### config.mk
export PLATFORM = asap7
export DESIGN_NAME = cursor_report_scheduler_flat
export DESIGN_NICKNAME = d
export VERILOG_FILES = /design/src/rtl/cursor_pkg.sv /design/src/rtl/cursor_report_scheduler_if.sv /design/src/rtl/cursor_axis_acc.sv /design/src/rtl/cursor_report_scheduler.sv /design/src/flat_wrapper.sv
export SDC_FILE = /design/constraint.sdc
export NUM_CORES = 1
export LEC_CHECK = 0
export ABC_AREA = 1
export BUFFER_PORTS_ARGS = -buffer_cell BUFx3_ASAP7_75t_R
export CORE_MARGIN = 1.5
export CORE_UTILIZATION = 50
export CORNER = BC
export DETAILED_ROUTE_END_ITERATION = 10
export GPL_TIMING_DRIVEN = 0
export HOLD_SLACK_MARGIN = 12.0
export PLACE_DENSITY = 0.74
export SYNTH_ARGS = -nofsm -noshare
export SYNTH_HDL_FRONTEND = slang
export SYNTH_HIERARCHICAL = 1
export SYNTH_MINIMUM_KEEP_SIZE = 0
export SYNTH_SLANG_ARGS = --single-unit
### constraint.sdc
# times in ps, capacitances in fF
create_clock -name clk -period 480 [get_ports clk]
set_clock_uncertainty 20 [all_clocks]
set_input_delay 96 -clock clk [delete_from_list [all_inputs] [get_ports clk]]
set_output_delay 96 -clock clk [all_outputs]
set_load 0.5 [all_outputs]
### src/rtl/cursor_pkg.sv
`default_nettype none
// ============================================================================
// Module   : cursor_pkg
// Brief    : Shared types and constants for the cursor report scheduler.
// Revision : 1.0
// ============================================================================
package cursor_pkg;

  typedef enum logic [2:0] {
    ST_IDLE      = 3'd0,
    ST_LOAD      = 3'd1,
    ST_SEND      = 3'd2,
    ST_WAIT_BUSY = 3'd3,
    ST_WAIT_DONE = 3'd4
  } state_t;

  localparam int          CLAMP_MAX            = 127;
  localparam int          CLAMP_MIN            = -127;
  localparam logic [7:0]  VERSION              = 8'h01;
  localparam int          DEFAULT_BUSY_TIMEOUT = 4;

endpackage
`default_nettype wire

### src/rtl/cursor_report_scheduler_if.sv
`default_nettype none
// ============================================================================
// Module   : cursor_report_scheduler_if
// Brief    : Frame handshake bundle between the scheduler and the UART.
// Revision : 1.0
// ============================================================================
interface cursor_report_scheduler_if;

  logic       send;
  logic       tx_busy;
  logic [7:0] dx_out;
  logic [7:0] dy_out;
  logic [1:0] buttons_out;
  logic [3:0] safety_out;
  logic [7:0] frame_id;

  modport master (
    output send, dx_out, dy_out, buttons_out, safety_out, frame_id,
    input  tx_busy
  );

  modport slave (
    input  send, dx_out, dy_out, buttons_out, safety_out, frame_id,
    output tx_busy
  );

endinterface
`default_nettype wire

### src/rtl/cursor_axis_acc.sv
`default_nettype none
// ============================================================================
// Module   : cursor_axis_acc
// Brief    : One-axis saturating accumulator with int8 clamp and residual carry.
// Revision : 1.0
// ============================================================================
module cursor_axis_acc
  import cursor_pkg::*;
#(
  parameter int ACC_W = 12
)(
  input  wire logic              clk,
  input  wire logic              rst,
  input  wire logic              i_clear,
  input  wire logic              i_load,
  input  wire logic              i_valid,
  input  wire logic signed [7:0] i_delta,
  output logic signed [7:0]      o_emit
);

  localparam int SUM_W = ACC_W + 2;
  localparam logic signed [SUM_W-1:0] c_acc_max  = SUM_W'((2 ** (ACC_W - 1)) - 1);
  localparam logic signed [SUM_W-1:0] c_acc_min  = SUM_W'(-(2 ** (ACC_W - 1)));
  localparam logic signed [SUM_W-1:0] c_clamp_hi = SUM_W'(CLAMP_MAX);
  localparam logic signed [SUM_W-1:0] c_clamp_lo = SUM_W'(CLAMP_MIN);
  localparam logic signed [SUM_W-1:0] c_zero     = '0;

  logic signed [ACC_W-1:0] r_acc;
  logic signed [SUM_W-1:0] w_acc_ext;
  logic signed [SUM_W-1:0] w_emit_ext;
  logic signed [SUM_W-1:0] w_delta_ext;
  logic signed [SUM_W-1:0] w_sum;
  logic signed [SUM_W-1:0] w_sat;

  assign w_acc_ext   = {{2{r_acc[ACC_W-1]}}, r_acc};
  assign w_delta_ext = i_valid ? {{(SUM_W-8){i_delta[7]}}, i_delta} : c_zero;

  // Symmetric clamp keeps -128 off the wire.
  always_comb begin
    w_emit_ext = w_acc_ext;
    if (w_acc_ext > c_clamp_hi) begin
      w_emit_ext = c_clamp_hi;
    end else if (w_acc_ext < c_clamp_lo) begin
      w_emit_ext = c_clamp_lo;
    end
  end

  assign o_emit = w_emit_ext[7:0];
  assign w_sum  = w_acc_ext - (i_load ? w_emit_ext : c_zero) + w_delta_ext;

  always_comb begin
    w_sat = w_sum;
    if (w_sum > c_acc_max) begin
      w_sat = c_acc_max;
    end else if (w_sum < c_acc_min) begin
      w_sat = c_acc_min;
    end
  end

  always_ff @(posedge clk) begin
    if (rst || i_clear) begin
      r_acc <= '0;
    end else if (i_load || i_valid) begin
      r_acc <= w_sat[ACC_W-1:0];
    end
  end

endmodule
`default_nettype wire

### src/rtl/cursor_report_scheduler.sv
`default_nettype none
// ============================================================================
// Module   : cursor_report_scheduler
// Brief    : Paces clamped cursor reports into the UART with periodic/urgent frames.
// Revision : 1.0
// ============================================================================
module cursor_report_scheduler
  import cursor_pkg::*;
#(
  parameter int REPORT_DIV   = 250000,
  parameter int ACC_W        = 12,
  parameter int BUSY_TIMEOUT = DEFAULT_BUSY_TIMEOUT
)(
  input  wire logic                  clk,
  input  wire logic                  rst,
  input  wire logic                  enable,
  input  wire logic                  vel_valid,
  input  wire logic [7:0]            vel_dx,
  input  wire logic [7:0]            vel_dy,
  input  wire logic [1:0]            buttons,
  input  wire logic [3:0]            safety_flags,
  cursor_report_scheduler_if.master  bus,
  output logic [7:0]                 missed_ticks,
  output logic                       tx_fault
);

  localparam int TICK_W = (REPORT_DIV > 1) ? $clog2(REPORT_DIV) : 1;
  localparam logic [TICK_W-1:0] c_tick_last = TICK_W'(REPORT_DIV - 1);
  localparam logic [7:0]        c_wait_last = 8'(BUSY_TIMEOUT - 1);

  state_t            r_state, w_next;
  logic [TICK_W-1:0] r_tick_cnt;
  logic              r_tick_pend, r_urgent_pend;
  logic [7:0]        r_missed, r_frame, r_wait_cnt;
  logic signed [7:0] r_dx, r_dy;
  logic [1:0]        r_btn;
  logic [3:0]        r_saf;
  logic              r_fault;
  logic              w_tick, w_urgent, w_go, w_load, w_send;
  logic              w_frame_inc, w_fault_set, w_safety_hold, w_acc_clear, w_acc_valid;
  logic signed [7:0] w_emit_x, w_emit_y;

  assign w_tick        = (r_tick_cnt == c_tick_last);
  assign w_urgent      = (r_state == ST_IDLE) && ((buttons != r_btn) || (safety_flags != r_saf));
  assign w_go          = enable && (r_tick_pend || r_urgent_pend || w_urgent) && !bus.tx_busy;
  assign w_safety_hold = w_load && (safety_flags != 4'd0);
  assign w_acc_clear   = !enable || w_safety_hold;
  assign w_acc_valid   = enable && vel_valid;

  cursor_axis_acc #(.ACC_W(ACC_W)) u_acc_x (
    .clk(clk), .rst(rst), .i_clear(w_acc_clear), .i_load(w_load),
    .i_valid(w_acc_valid), .i_delta(vel_dx), .o_emit(w_emit_x)
  );

  cursor_axis_acc #(.ACC_W(ACC_W)) u_acc_y (
    .clk(clk), .rst(rst), .i_clear(w_acc_clear), .i_load(w_load),
    .i_valid(w_acc_valid), .i_delta(vel_dy), .o_emit(w_emit_y)
  );

  always_ff @(posedge clk) begin
    if (rst) r_state <= ST_IDLE;
    else     r_state <= w_next;
  end

  always_comb begin
    w_next      = r_state;
    w_load      = 1'b0;
    w_send      = 1'b0;
    w_frame_inc = 1'b0;
    w_fault_set = 1'b0;
    case (r_state)
      ST_IDLE:      if (w_go) w_next = ST_LOAD;
      ST_LOAD: begin
        w_load = 1'b1;
        w_next = ST_SEND;
      end
      ST_SEND: begin
        w_send = 1'b1;
        w_next = ST_WAIT_BUSY;
      end
      ST_WAIT_BUSY: begin
        if (bus.tx_busy) begin
          w_next = ST_WAIT_DONE;
        end else if (r_wait_cnt == c_wait_last) begin
          w_fault_set = 1'b1;
          w_next      = ST_IDLE;
        end
      end
      ST_WAIT_DONE: begin
        if (!bus.tx_busy) begin
          w_frame_inc = 1'b1;
          w_next      = ST_IDLE;
        end
      end
      default:      w_next = ST_IDLE;
    endcase
  end

  // A tick coinciding with LOAD starts a fresh pending period rather than counting as missed.
  always_ff @(posedge clk) begin
    if (rst) begin
      r_tick_cnt    <= '0;
      r_tick_pend   <= 1'b0;
      r_urgent_pend <= 1'b0;
      r_missed      <= 8'd0;
    end else begin
      r_tick_cnt <= w_tick ? '0 : r_tick_cnt + 1'b1;
      if (!enable) begin
        r_tick_pend <= 1'b0;
      end else if (w_tick) begin
        r_tick_pend <= 1'b1;
        if (r_tick_pend && !w_load && (r_missed != 8'hFF)) r_missed <= r_missed + 8'd1;
      end else if (w_load) begin
        r_tick_pend <= 1'b0;
      end
      if (!enable || w_load)  r_urgent_pend <= 1'b0;
      else if (w_urgent)      r_urgent_pend <= 1'b1;
    end
  end

  always_ff @(posedge clk) begin
    if (rst) begin
      r_dx       <= '0;
      r_dy       <= '0;
      r_btn      <= 2'd0;
      r_saf      <= 4'd0;
      r_frame    <= 8'd0;
      r_fault    <= 1'b0;
      r_wait_cnt <= 8'd0;
    end else begin
      if (w_load) begin
        r_dx  <= w_safety_hold ? 8'sd0 : w_emit_x;
        r_dy  <= w_safety_hold ? 8'sd0 : w_emit_y;
        r_btn <= buttons;
        r_saf <= safety_flags;
      end
      if (w_frame_inc) r_frame <= r_frame + 8'd1;
      if (w_fault_set) r_fault <= 1'b1;
      r_wait_cnt <= (r_state == ST_WAIT_BUSY) ? r_wait_cnt + 8'd1 : 8'd0;
    end
  end

  assign bus.send        = w_send;
  assign bus.dx_out      = r_dx;
  assign bus.dy_out      = r_dy;
  assign bus.buttons_out = r_btn;
  assign bus.safety_out  = r_saf;
  assign bus.frame_id    = r_frame;
  assign missed_ticks    = r_missed;
  assign tx_fault        = r_fault;

endmodule
`default_nettype wire

### src/flat_wrapper.sv
// flat-port wrapper written by rule: the top's interface ports become plain ports
module cursor_report_scheduler_flat import cursor_pkg::*;
#(
  parameter int REPORT_DIV   = 250000,
  parameter int ACC_W        = 12,
  parameter int BUSY_TIMEOUT = DEFAULT_BUSY_TIMEOUT
)
  (clk, rst, enable, vel_valid, vel_dx, vel_dy, buttons, safety_flags, missed_ticks, tx_fault, bus_send, bus_dx_out, bus_dy_out, bus_buttons_out, bus_safety_out, bus_frame_id, bus_tx_busy);
  cursor_report_scheduler_if bus_i ();
  input  wire logic clk;
  input  wire logic rst;
  input  wire logic enable;
  input  wire logic vel_valid;
  input  wire logic [7:0] vel_dx;
  input  wire logic [7:0] vel_dy;
  input  wire logic [1:0] buttons;
  input  wire logic [3:0] safety_flags;
  output logic [7:0] missed_ticks;
  output logic tx_fault;
  output wire logic [$bits(bus_i.send)-1:0] bus_send;
  output wire logic [$bits(bus_i.dx_out)-1:0] bus_dx_out;
  output wire logic [$bits(bus_i.dy_out)-1:0] bus_dy_out;
  output wire logic [$bits(bus_i.buttons_out)-1:0] bus_buttons_out;
  output wire logic [$bits(bus_i.safety_out)-1:0] bus_safety_out;
  output wire logic [$bits(bus_i.frame_id)-1:0] bus_frame_id;
  input wire logic [$bits(bus_i.tx_busy)-1:0] bus_tx_busy;
  assign bus_send = bus_i.send;
  assign bus_dx_out = bus_i.dx_out;
  assign bus_dy_out = bus_i.dy_out;
  assign bus_buttons_out = bus_i.buttons_out;
  assign bus_safety_out = bus_i.safety_out;
  assign bus_frame_id = bus_i.frame_id;
  assign bus_i.tx_busy = bus_tx_busy;
  cursor_report_scheduler #(.REPORT_DIV(REPORT_DIV), .ACC_W(ACC_W), .BUSY_TIMEOUT(BUSY_TIMEOUT)) u_core (.clk(clk), .rst(rst), .enable(enable), .vel_valid(vel_valid), .vel_dx(vel_dx), .vel_dy(vel_dy), .buttons(buttons), .safety_flags(safety_flags), .bus(bus_i), .missed_ticks(missed_ticks), .tx_fault(tx_fault));
endmodule
==> results of run 1 <==
power by group:
part	switching, W	total [W]	internal (W)
Sequential	0.0000129	0.000333	0.000320
Combinational	0.000330	0.000581	0.000250
Clock	0.000121	0.000196	0.0000751
per-stage QoR:
step	worst slack [ps]	utilization	instances	instance area (sq um)
floorplan	22.6	-	978	115
global placement	-21.6	0.550	1153	124
detailed placement	-27.5	0.550	1153	124
CTS	18.5	0.561	1170	126
global route	3.70	0.562	1172	126
finish	20.5	0.562	1172	126
sequential cells by signal, indices dropped and copies added (netlist names):
signal,cells
u_core/u_acc_y/r_acc,12
u_core/r_urgent_pend,1
u_core/bus.buttons_out,2
u_core/r_tick_pend,1
u_core/bus.dx_out,8
u_core/r_wait_cnt,8
u_core/bus.frame_id,8
u_core/tx_fault,1
u_core/r_state,3
u_core/r_tick_cnt,18
u_core/bus.safety_out,4
u_core/u_acc_x/r_acc,12
u_core/bus.dy_out,8
u_core/missed_ticks,8
cells by family after synthesis:
logic type               after synthesis
flip-flops                            94
adder cells (fa/ha/maj)               27
buffers and inverters                199
XOR/XNOR                              40
AO/OA/AOI/OAI                        256
AND/OR/NAND/NOR                      362
per-layer routing:
metal,track usage,wire length (um)
M4,0.0184,138
M5,0.0198,57
M3,0.168,1050
M2,0.184,867
M7,0,0
M6,0,0
critical path, stage by stage, from the launching register on:
cell and delay (ps):
DFFHQNx1 46, INVx3 14, NOR2x2 19, NAND2x2 19, INVx4 13, BUFx6f 24
NAND2x1 22, FAx1 41, INVx1 12, FAx1 25, INVx1 16, FAx1 19
INVx1 12, AND2x2 17, AOI21x1 15, OAI21x1 15, NAND3x1 22, NAND3x1 15
BUFx3 26, NAND2x1 16, AOI21x1 8
synthesized netlist by cell type, types with 12 or more instances:
library cell and n:
FAx1 16, AO21x1 63, NOR2x2 12, XOR2x2 29
NAND3x1 28, OA21x2 26, NOR2x1 63, AND3x1 62
AND2x2 47, DFFHQNx1 94, AOI21x1 95, OAI21x1 69
BUFx2 20, NAND2x1 104, NAND2x2 13, INVx1 144
worst min path at each step:
stage | endpoint | slack [ps] | depth (start not counted)
floorplan | u_core/missed_ticks[3] | 15 | 1
global placement | u_core/missed_ticks[3] | 16 | 1
detailed placement | u_core/missed_ticks[3] | 17 | 1
CTS | u_core/missed_ticks[3] | 17 | 1
global route | u_core/missed_ticks[3] | 18 | 1
finish | u_core/missed_ticks[3] | 17 | 1
final cells by class:
type	count	area (sq um)	share of cell area
Sequential cell	94	27.4	0.218
Tap cell	110	3.21	0.0254
Buffer	38	3.92	0.0311
Clock inverter	5	1.02	0.00809
Timing Repair Buffer	69	6.04	0.0479
Multi-Input combinational cell	685	75.6	0.599
Inverter	160	7.64	0.0606
Clock buffer	11	1.27	0.0101
repair_timing:
action	in CTS	in global routing
endpoints found under the setup margin	11	7
pin swaps	1	2
resized for setup	1	1
setup buffers	2	2
==> results.json, run 1 <==
{
  "outcome": "completed",
  "routedWlPerCell_um": 1.81,
  "drt-initial-drc-count": 142,
  "rows": 55,
  "drive_gt1_frac": 0.283,
  "root_buffer": "BUFx4",
  "p_leak_nw": 84.8,
  "grt_pass1_wl_um": 3490,
  "ys.flop_type": "DFFHQNx1",
  "rsz0062_at_grt": "false",
  "clk_pin_slew_ps": 24,
  "worstReg2RegStart": "u_core/r_state[2]",
  "synth_area_leaders": "DFFHQNx1 24%, AOI21x1 9.7%, NAND2x1 7.9%, OAI21x1 7.0%, INVx1 5.5%",
  "timing.final.crit_share": 0.957,
  "worstPathArrival_ps": 488,
  "coreArea_sq_um": 225,
  "hpwl_um": 1720,
  "hp-class": "reg2reg",
  "reg2reg_slack_ps": 21,
  "die_h_um": 18.1,
  "track_usage": 0.0806,
  "hp-start": "u_core/missed_ticks[3]",
  "place_congestion": 0.561,
  "vias": 7918,
  "period_needed_ps": 459,
  "synth-compound-area-share": 0.242,
  "yosys.area.top_type": "DFFHQNx1",
  "diodes": 0,
  "ys_seq_area_frac": 0.239,
  "start_util": 0.511,
  "avgSynthCellArea_sq_um": 0.117,
  "die_w_um": 18.1,
  "grt_overflow": 0,
  "netlist_instances": 978,
  "grt_pass1_vias": 7539,
  "synth_adder_area_share": 0.0411,
  "crit_required_ps": 509,
  "cts_tree": "done",
  "cts_hold_buf": 0,
  "total_power_w": 0.00111,
  "synth_area_sq_um": 115,
  "async_flop_share": 0,
  "worstRegToRegCells": 20,
  "setup-violations-final": 0,
  "dieArea_sq_um": 329,
  "first_pass_iters": 3,
  "p_per_area_nw_per_um2": 8800,
  "tightest_slew_ps": 70.9,
  "end_kind": "flip-flop",
  "yosysTopAreaCellShare": 0.239,
  "h-tree-depth": 3,
  "yosys.area_share.simple": 0.320,
  "synth_comb_area_leader": "simple AND/OR/NAND/NOR gates",
  "drv_slew": 0,
  "max-vdd-ir-drop_uv": 2680,
  "relSlewSlack": 0.778,
  "insertion_delay_ps": 51,
  "timing.rr.end": "u_core/u_acc_x/r_acc[0]",
  "num_io_pins": 67,
  "cap_violations": 0,
  "io_buffers": 65,
  "worstSetupPathType": "reg2reg",
  "synth.distinct_cells": 40,
  "holdWs_ps": 17.2,
  "cts_buffer_depth": 2,
  "finalSetupTns_ps": 0,
  "fill_cells": 1236,
  "area_growth_pct": 10.0,
  "viasPerCell": 6.76,
  "setup.worst_path.start": "u_core/r_state[2]",
  "cts_sinks": 94,
  "cp-start-kind": "flip-flop",
  "syn_nets": 1021,
  "fin_nets": 1100,
  "cts_buffers": 9,
  "max_freq_mhz": 2180,
  "synth-xor-area-share": 0.0560,
  "drt_wl_total_um": 2120,
  "ys_warn_count": 35,
  "drcViolationCount": 0,
  "crit_end": "u_core/u_acc_x/r_acc[0]",
  "ys_ff_latch": 94,
  "grt_start_max_net_pins": 18,
  "path_max_fanout": 17,
  "antenna_left": 0,
  "layout_commonest_cell": "INVx1",
  "final_cell_mix": "144 x INVx1, 104 x NAND2x1, 95 x AOI21x1, 92 x DFFHQNx1, 74 x BUFx3",
  "finalHoldViolations": 0
}
Note: power is estimated with default switching activity, not from simulation.
==> inputs of run 2 (changes only) <==
PLACE_DENSITY = not set   (was 0.74)
PLACE_DENSITY_LB_ADDON = 0.12   (was not set)
SYNTH_HIERARCHICAL = not set   (was 1)
SYNTH_MINIMUM_KEEP_SIZE = not set   (was 0)
==> run 2 against run 1 <==
Net effect: clock-buffer cell count is 2 higher; critical path type unchanged; first-iteration DRC count is 4.9% higher; fmax is 0.49% lower; critical path depth is 3 higher; flip-flop and latch count stayed put; highest routed layer unchanged.
==> results.json, run 2 <==
{
  "outcome": "completed",
  "end_kind": "flip-flop",
  "p_per_area_nw_per_um2": 11500,
  "grt_pass1_wl_um": 3190,
  "ys_ff_latch": 94,
  "instances_no_fill": 1060,
  "cp_num_buf_inv": 4,
  "worstSetupPathType": "reg2reg",
  "max-vdd-ir-drop_uv": 2560,
  "cap_violations": 0,
  "syn_nets": 904,
  "synth_area_leaders": "DFFHQNx1 28%, NAND2x1 9.8%, INVx1 6.1%, AOI21x1 6.0%, AND3x1 5.7%",
  "rows": 51,
  "cts_tree": "done",
  "reg_top3": "u_core.r_tick_cnt x18, u_core.u_acc_x.r_acc x12, u_core.u_acc_y.r_acc x12",
  "hpwl_um": 1540,
  "io_buffers": 66,
  "cts_buffer_depth": 2,
  "place_congestion": 0.563,
  "die_w_um": 17.1,
  "routedWlPerCell_um": 1.82,
  "drt-initial-drc-count": 149,
  "ys_seq_area_frac": 0.277,
  "synth.distinct_cells": 32,
  "h-tree-depth": 3,
  "start_util": 0.512,
  "worstPathArrival_ps": 480,
  "root_buffer": "BUFx4",
  "die_h_um": 17.1,
  "netlist_instances": 861,
  "finalHoldViolations": 0,
  "drv_slew": 0,
  "setup-violations-final": 0,
  "cp-start-kind": "flip-flop",
  "first_pass_iters": 3,
  "clk_pin_slew_ps": 25,
  "max_freq_mhz": 2170,
  "diodes": 0,
  "drt-m2-wl_um": 824,
  "layout_commonest_cell": "INVx1",
  "p_leak_nw": 76.6,
  "largest_register": "u_core.r_tick_cnt",
  "slowest_stage": "DFFHQNx1",
  "track_usage": 0.0836,
  "dieArea_sq_um": 291,
  "synth_area_sq_um": 99.0,
  "highest_layer": "M5",
  "cp_common_cell": "OAI21x1",
  "hp-start": "u_core.r_tick_cnt[15]",
  "cts_buffers": 9,
  "ys.flop_type": "DFFHQNx1",
  "yosysTopAreaCellShare": 0.277,
  "cts_sinks": 94,
  "hp-class": "reg2reg",
  "cpLargestDelayFamily": "simple AND/OR/NAND/NOR gates",
  "worstHoldEndpoint": "u_core.r_tick_cnt[15]",
  "cts_hold_buf": 0,
  "slowest_delay_ps": 45,
  "path_cells": "INVx2 -> OR4x1 -> OR4x1 -> NAND2x1 -> NAND2x1 -> AND2x4 -> NAND2x2 -> FAx1 -> INVx1 -> FAx1 -> INVx1 -> FAx1 -> MAJx2 -> OAI21x1 -> AOI21x1 -> AOI21x1 -> OAI21x1 -> OAI21x1 -> XOR2x2 -> BUFx4f -> OAI21x1 -> NAND2x1 -> AOI21x1",
  "timing.final.crit_share": 0.962,
  "yosysMostFrequentCell": "INVx1",
  "grt_pass1_vias": 6649,
  "tightest_slew_ps": 64.5,
  "worstRegToRegCells": 23,
  "synthTopCellsByCount": "138 x INVx1, 111 x NAND2x1, 94 x DFFHQNx1",
  "timing.rr.end": "u_core.u_acc_x.r_acc[2]",
  "ys_warn_count": 1,
  "num_io_pins": 67,
  "path_max_fanout": 12,
  "viasPerCell": 6.76,
  "yosys.area.top_type": "DFFHQNx1",
  "wl_m3_um": 924,
  "place_inst": 1029,
  "final_cell_mix": "131 x INVx1, 110 x NAND2x1, 90 x DFFHQNx1, 85 x BUFx3, 64 x AND3x1",
  "m4_length_um": 145,
  "avgSynthCellArea_sq_um": 0.115,
  "area_growth_pct": 13.3,
  "period_needed_ps": 462,
  "antenna_left": 0,
  "fin_nets": 996,
  "grt_overflow": 0,
  "drcViolationCount": 0,
  "drt_wl_total_um": 1930,
  "hold_path_depth": 1,
  "insertion_delay_ps": 51,
  "post-place-ws_ps": -29.9,
  "setup_slack_ps": 18.2,
  "reg2reg_slack_ps": 18,
  "async_flop_share": 0,
  "crit_required_ps": 498,
  "relSlewSlack": 0.798,
  "worstReg2RegStart": "u_core.u_acc_x.r_acc[6]",
  "drive_gt1_frac": 0.299,
  "vias": 7163,
  "rsz0062_at_grt": "true",
  "coreArea_sq_um": 193,
  "largest_reg_flops": 18,
  "grt_start_max_net_pins": 17,
  "setup.worst_path.start": "u_core.u_acc_x.r_acc[6]"
}
==> run 2: cell count changes after synthesis, sizes merged, moves of 3 or more <==
cell,previous run,this run
AO32,0,13
BUF,39,34
NAND3,31,9
NOR2,75,62
XNOR2,11,8
AO21,63,57
XOR2,29,33
OR5,0,3
NOR3,6,1
INV,160,139
AOI21,95,51
OA21,26,40
OAI21,69,42
==> run 2: logic make-up (layout without fill, tap and decap cells) <==
logic type	count (synthesis)	after routing	share of synthesized area
flip-flops	94	94	0.277
buffers and inverters	173	270	0.0906
adder cells (fa/ha/maj)	28	28	0.0489
AND/OR/NAND/NOR	322	322	0.300
AO/OA/AOI/OAI	203	203	0.216
XOR/XNOR	41	41	0.0670
==> run 2: power by group <==
group | total [W] | internal [W] | switching (W)
combinational | 0.000710 | 0.000322 | 0.000388
sequential | 0.000336 | 0.000321 | 0.0000153
clock | 0.000245 | 0.000133 | 0.000112
total | 0.00129 | 0.000776 | 0.000515
==> run 2: through the flow <==
step | util | hold WS [ps] | power, W | setup TNS [ps] | instance area (sq um)
finish | 0.580 | 20.3 | 0.00129 | 0 | 112
global route | 0.580 | 23.7 | 0.00134 | -0.526 | 112
floorplan | - | 17.5 | 0.000959 | 0 | 99.0
detailed placement | 0.557 | 19.8 | 0.00103 | -302 | 108
global placement | 0.557 | 19.5 | 0.00103 | -313 | 108
CTS | 0.573 | 20.5 | 0.00127 | 0 | 111
==> run 2: worst reg2reg max path: cells and delay by family, from the launching register on <==
kind | cells | stage delay (ps)
buffers and inverters | 4 | 61
xor gates and xnor gates | 1 | 25
and+or+nand+nor | 7 | 121
adders and majority gates | 4 | 93
AOI/OAI and AO/OA | 7 | 86
DFF | 1 | 45
==> run 2: what timing repair did <==
item,in CTS,in global routing
setup buffers,3,13
endpoints found under the setup margin,11,22
pin swaps,2,9
gates resized for setup,4,11
==> run 2: layout make-up <==
class	count	area [sq um]
plain buffers	33	2.81
clock buffers	13	2.26
clock inverters	3	0.496
fillers	1096	81.1
inverters	139	6.20
multi-input cells	594	62.8
flip-flops and latches	94	27.5
well taps	102	2.97
repair buffers	82	7.26
==> run 2: worst max path at each step <==
stage,endpoint,slack [ps],cells after the start
detailed placement,u_core.u_acc_x.r_acc[10],-30,22
finish,u_core.u_acc_x.r_acc[2],18,23
global placement,u_core.u_acc_x.r_acc[10],-31,22
global route,u_core.u_acc_y.r_acc[0],-0.5,21
CTS,u_core.u_acc_y.r_acc[9],2,21
floorplan,u_core.u_acc_x.r_acc[10],12,22
==> run 2: per-layer routing <==
metal  GRT usage  vias to the layer above
M1             -                     2928
M2         0.203                     3949
M3         0.163                      255
M4        0.0216                       31
M5        0.0188                        0
M6             0                        0
M7             0                        -
==> inputs of run 3 (changes only) <==
clock period = 510 ps   (was 480 ps; I/O delays follow)
==> run 3 against run 2 <==
Net effect: sequential power shrank 6.0%; critical endpoint is now u_core.u_acc_x.r_acc[0]; design area is 0.86% lower; via count fell by 1.6%; cell count decreased by 0.66%; combinational power down 8.9%; core utilization fell by 0.50 points; clock power fell by 6%; first-iteration DRC count increased by 15%; fmax down 4.5%; worst setup slack better by 8.3 ps; largest cell class unchanged; total power shrank 7.5%; register-to-register slack better by 8 ps.
==> results.json, run 3 (synthesis gave the netlist of run 2 again) <==
{
  "outcome": "completed",
  "io_buffers": 66,
  "multiInputGateArea_sq_um": 62.6,
  "viasPerCell": 6.69,
  "path_max_fanout": 12,
  "cts_hold_buf": 0,
  "regArea_sq_um": 27.4,
  "worstSetupPathType": "reg2reg",
  "routedWlPerCell_um": 1.82,
  "m4_length_um": 146,
  "hp-class": "reg2reg",
  "largest_reg_flops": 18,
  "start_util": 0.512,
  "grt_pass1_vias": 6625,
  "worstPathArrival_ps": 504,
  "grt_pass1_wl_um": 3180,
  "rsz0062_at_grt": "false",
  "worstRegToRegCells": 23,
  "timing.rr.end": "u_core.u_acc_x.r_acc[0]",
  "reg_top3": "u_core.r_tick_cnt x18, u_core.u_acc_x.r_acc x12, u_core.u_acc_y.r_acc x12",
  "largest_register": "u_core.r_tick_cnt",
  "die_h_um": 17.1,
  "cp-start-kind": "flip-flop",
  "tightest_slew_ps": 74.8,
  "die_w_um": 17.1,
  "drv_slew": 0,
  "grt_start_max_net_pins": 17,
  "cts_buffer_depth": 2,
  "rows": 51,
  "post-place-ws_ps": 0.0571,
  "max_freq_mhz": 2070,
  "timing.final.crit_share": 0.948,
  "hold_path_depth": 1,
  "p_per_area_nw_per_um2": 10700,
  "drive_gt1_frac": 0.282,
  "drcViolationCount": 0,
  "layout_commonest_cell": "INVx1",
  "grt_overflow": 0,
  "drt_wl_total_um": 1920,
  "vias": 7048,
  "track_usage": 0.0833,
  "place_congestion": 0.563,
  "num_io_pins": 67,
  "clk_pin_slew_ps": 25,
  "drt-initial-drc-count": 171,
  "finalHoldViolations": 0,
  "antenna_left": 0,
  "coreArea_sq_um": 193,
  "setup-violations-final": 0,
  "relSlewSlack": 0.766,
  "wl_m3_um": 910,
  "p_leak_nw": 75.4,
  "period_needed_ps": 483,
  "cts_tree": "done",
  "fill_cells": 1098,
  "dieArea_sq_um": 291,
  "root_buffer": "BUFx4",
  "end_kind": "flip-flop",
  "insertion_delay_ps": 52,
  "final_cell_mix": "138 x INVx1, 111 x NAND2x1, 93 x DFFHQNx1, 80 x BUFx3, 64 x AND3x1",
  "reg2reg_slack_ps": 27,
  "cts_buffers": 9,
  "diodes": 0,
  "worstHoldEndpoint": "u_core.r_tick_cnt[15]",
  "fin_nets": 989,
  "utilization": 0.575,
  "crit_required_ps": 530,
  "setup_slack_ps": 26.5,
  "hp-start": "u_core.r_tick_cnt[15]",
  "h-tree-depth": 3,
  "hpwl_um": 1540,
  "drt-m2-wl_um": 821,
  "worstReg2RegStart": "u_core.u_acc_x.r_acc[6]",
  "first_pass_iters": 3,
  "cap_violations": 0,
  "max-vdd-ir-drop_uv": 2400,
  "cts_sinks": 94,
  "area_growth_pct": 12.4
}
run 3: worst max-delay path: stages (launching register included):
cell and delay [ps]:
DFFHQNx1 45, INVx1 16, OR4x1 28, OR4x1 26, NAND2x1 14, NAND2x1 7
AND2x2 28, NAND2x1 18, FAx1 29, INVx1 14, FAx1 19, INVx1 16
FAx1 25, MAJx2 27, OAI21x1 10, AOI21x1 17, AOI21x1 10, OAI21x1 14
OAI21x1 9, XOR2x2 24, BUFx4f 20, INVx1 14, OAI21x1 9, AOI21x1 9
run 3: worst max path at each step:
| stage | cells after the start | end | from |
|---|---|---|---|
| 3_5_place_dp | 22 | u_core.u_acc_x.r_acc[10] | u_core.r_state[1] |
| 6_report | 23 | u_core.u_acc_x.r_acc[0] | u_core.u_acc_x.r_acc[6] |
| 2_1_floorplan | 22 | u_core.u_acc_x.r_acc[10] | u_core.r_state[1] |
| 5_1_grt | 23 | u_core.u_acc_x.r_acc[0] | u_core.u_acc_x.r_acc[6] |
| 4_1_cts | 22 | u_core.u_acc_x.r_acc[0] | u_core.r_state[1] |
| 3_3_place_gp | 22 | u_core.u_acc_x.r_acc[10] | u_core.r_state[1] |
run 3: metal layers:
| layer | global-route usage | share of wire |
|---|---|---|
| M2 | 0.205 | 0.43 |
| M3 | 0.162 | 0.47 |
| M4 | 0.0203 | 0.076 |
| M5 | 0.0188 | 0.019 |
| M6 | 0 | 0 |
| M7 | 0 | 0 |
run 3: final cells by class:
cell class	instances	area share
Inverter	139	0.0548
Sequential cell	94	0.246
Tap cell	102	0.0267
Timing Repair Buffer	75	0.0590
Multi-Input combinational cell	594	0.563
Clock inverter	3	0.00446
Buffer	33	0.0253
Clock buffer	13	0.0203
run 3: repair_timing:
action,CTS,global route
resized for setup,0,2
setup buffers,0,9
endpoints found under the setup margin,0,11
run 3: power by group:
group          total (W)  switching (W)  leakage (nW)  internal (W)
Clock           0.000230       0.000105          2.28      0.000125
Sequential      0.000316      0.0000148          15.5      0.000302
Combinational   0.000647       0.000358          57.6      0.000288
Total            0.00119       0.000478          75.4      0.000715
run 3: through the flow:
| stage | hold WS (ps) | instance area [sq um] | power [W] | instances | TNS (ps) |
|---|---|---|---|---|---|
| 3_5_place_dp | 19.8 | 108 | 0.000969 | 1029 | 0 |
| 3_3_place_gp | 19.5 | 108 | 0.000968 | 1029 | -1.76 |
| 4_1_cts | 20.5 | 111 | 0.00119 | 1045 | 0 |
| 2_1_floorplan | 17.5 | 99.0 | 0.000903 | 861 | 0 |
| 6_report | 20.3 | 111 | 0.00119 | 1053 | 0 |
| 5_1_grt | 23.7 | 111 | 0.00124 | 1053 | 0 |
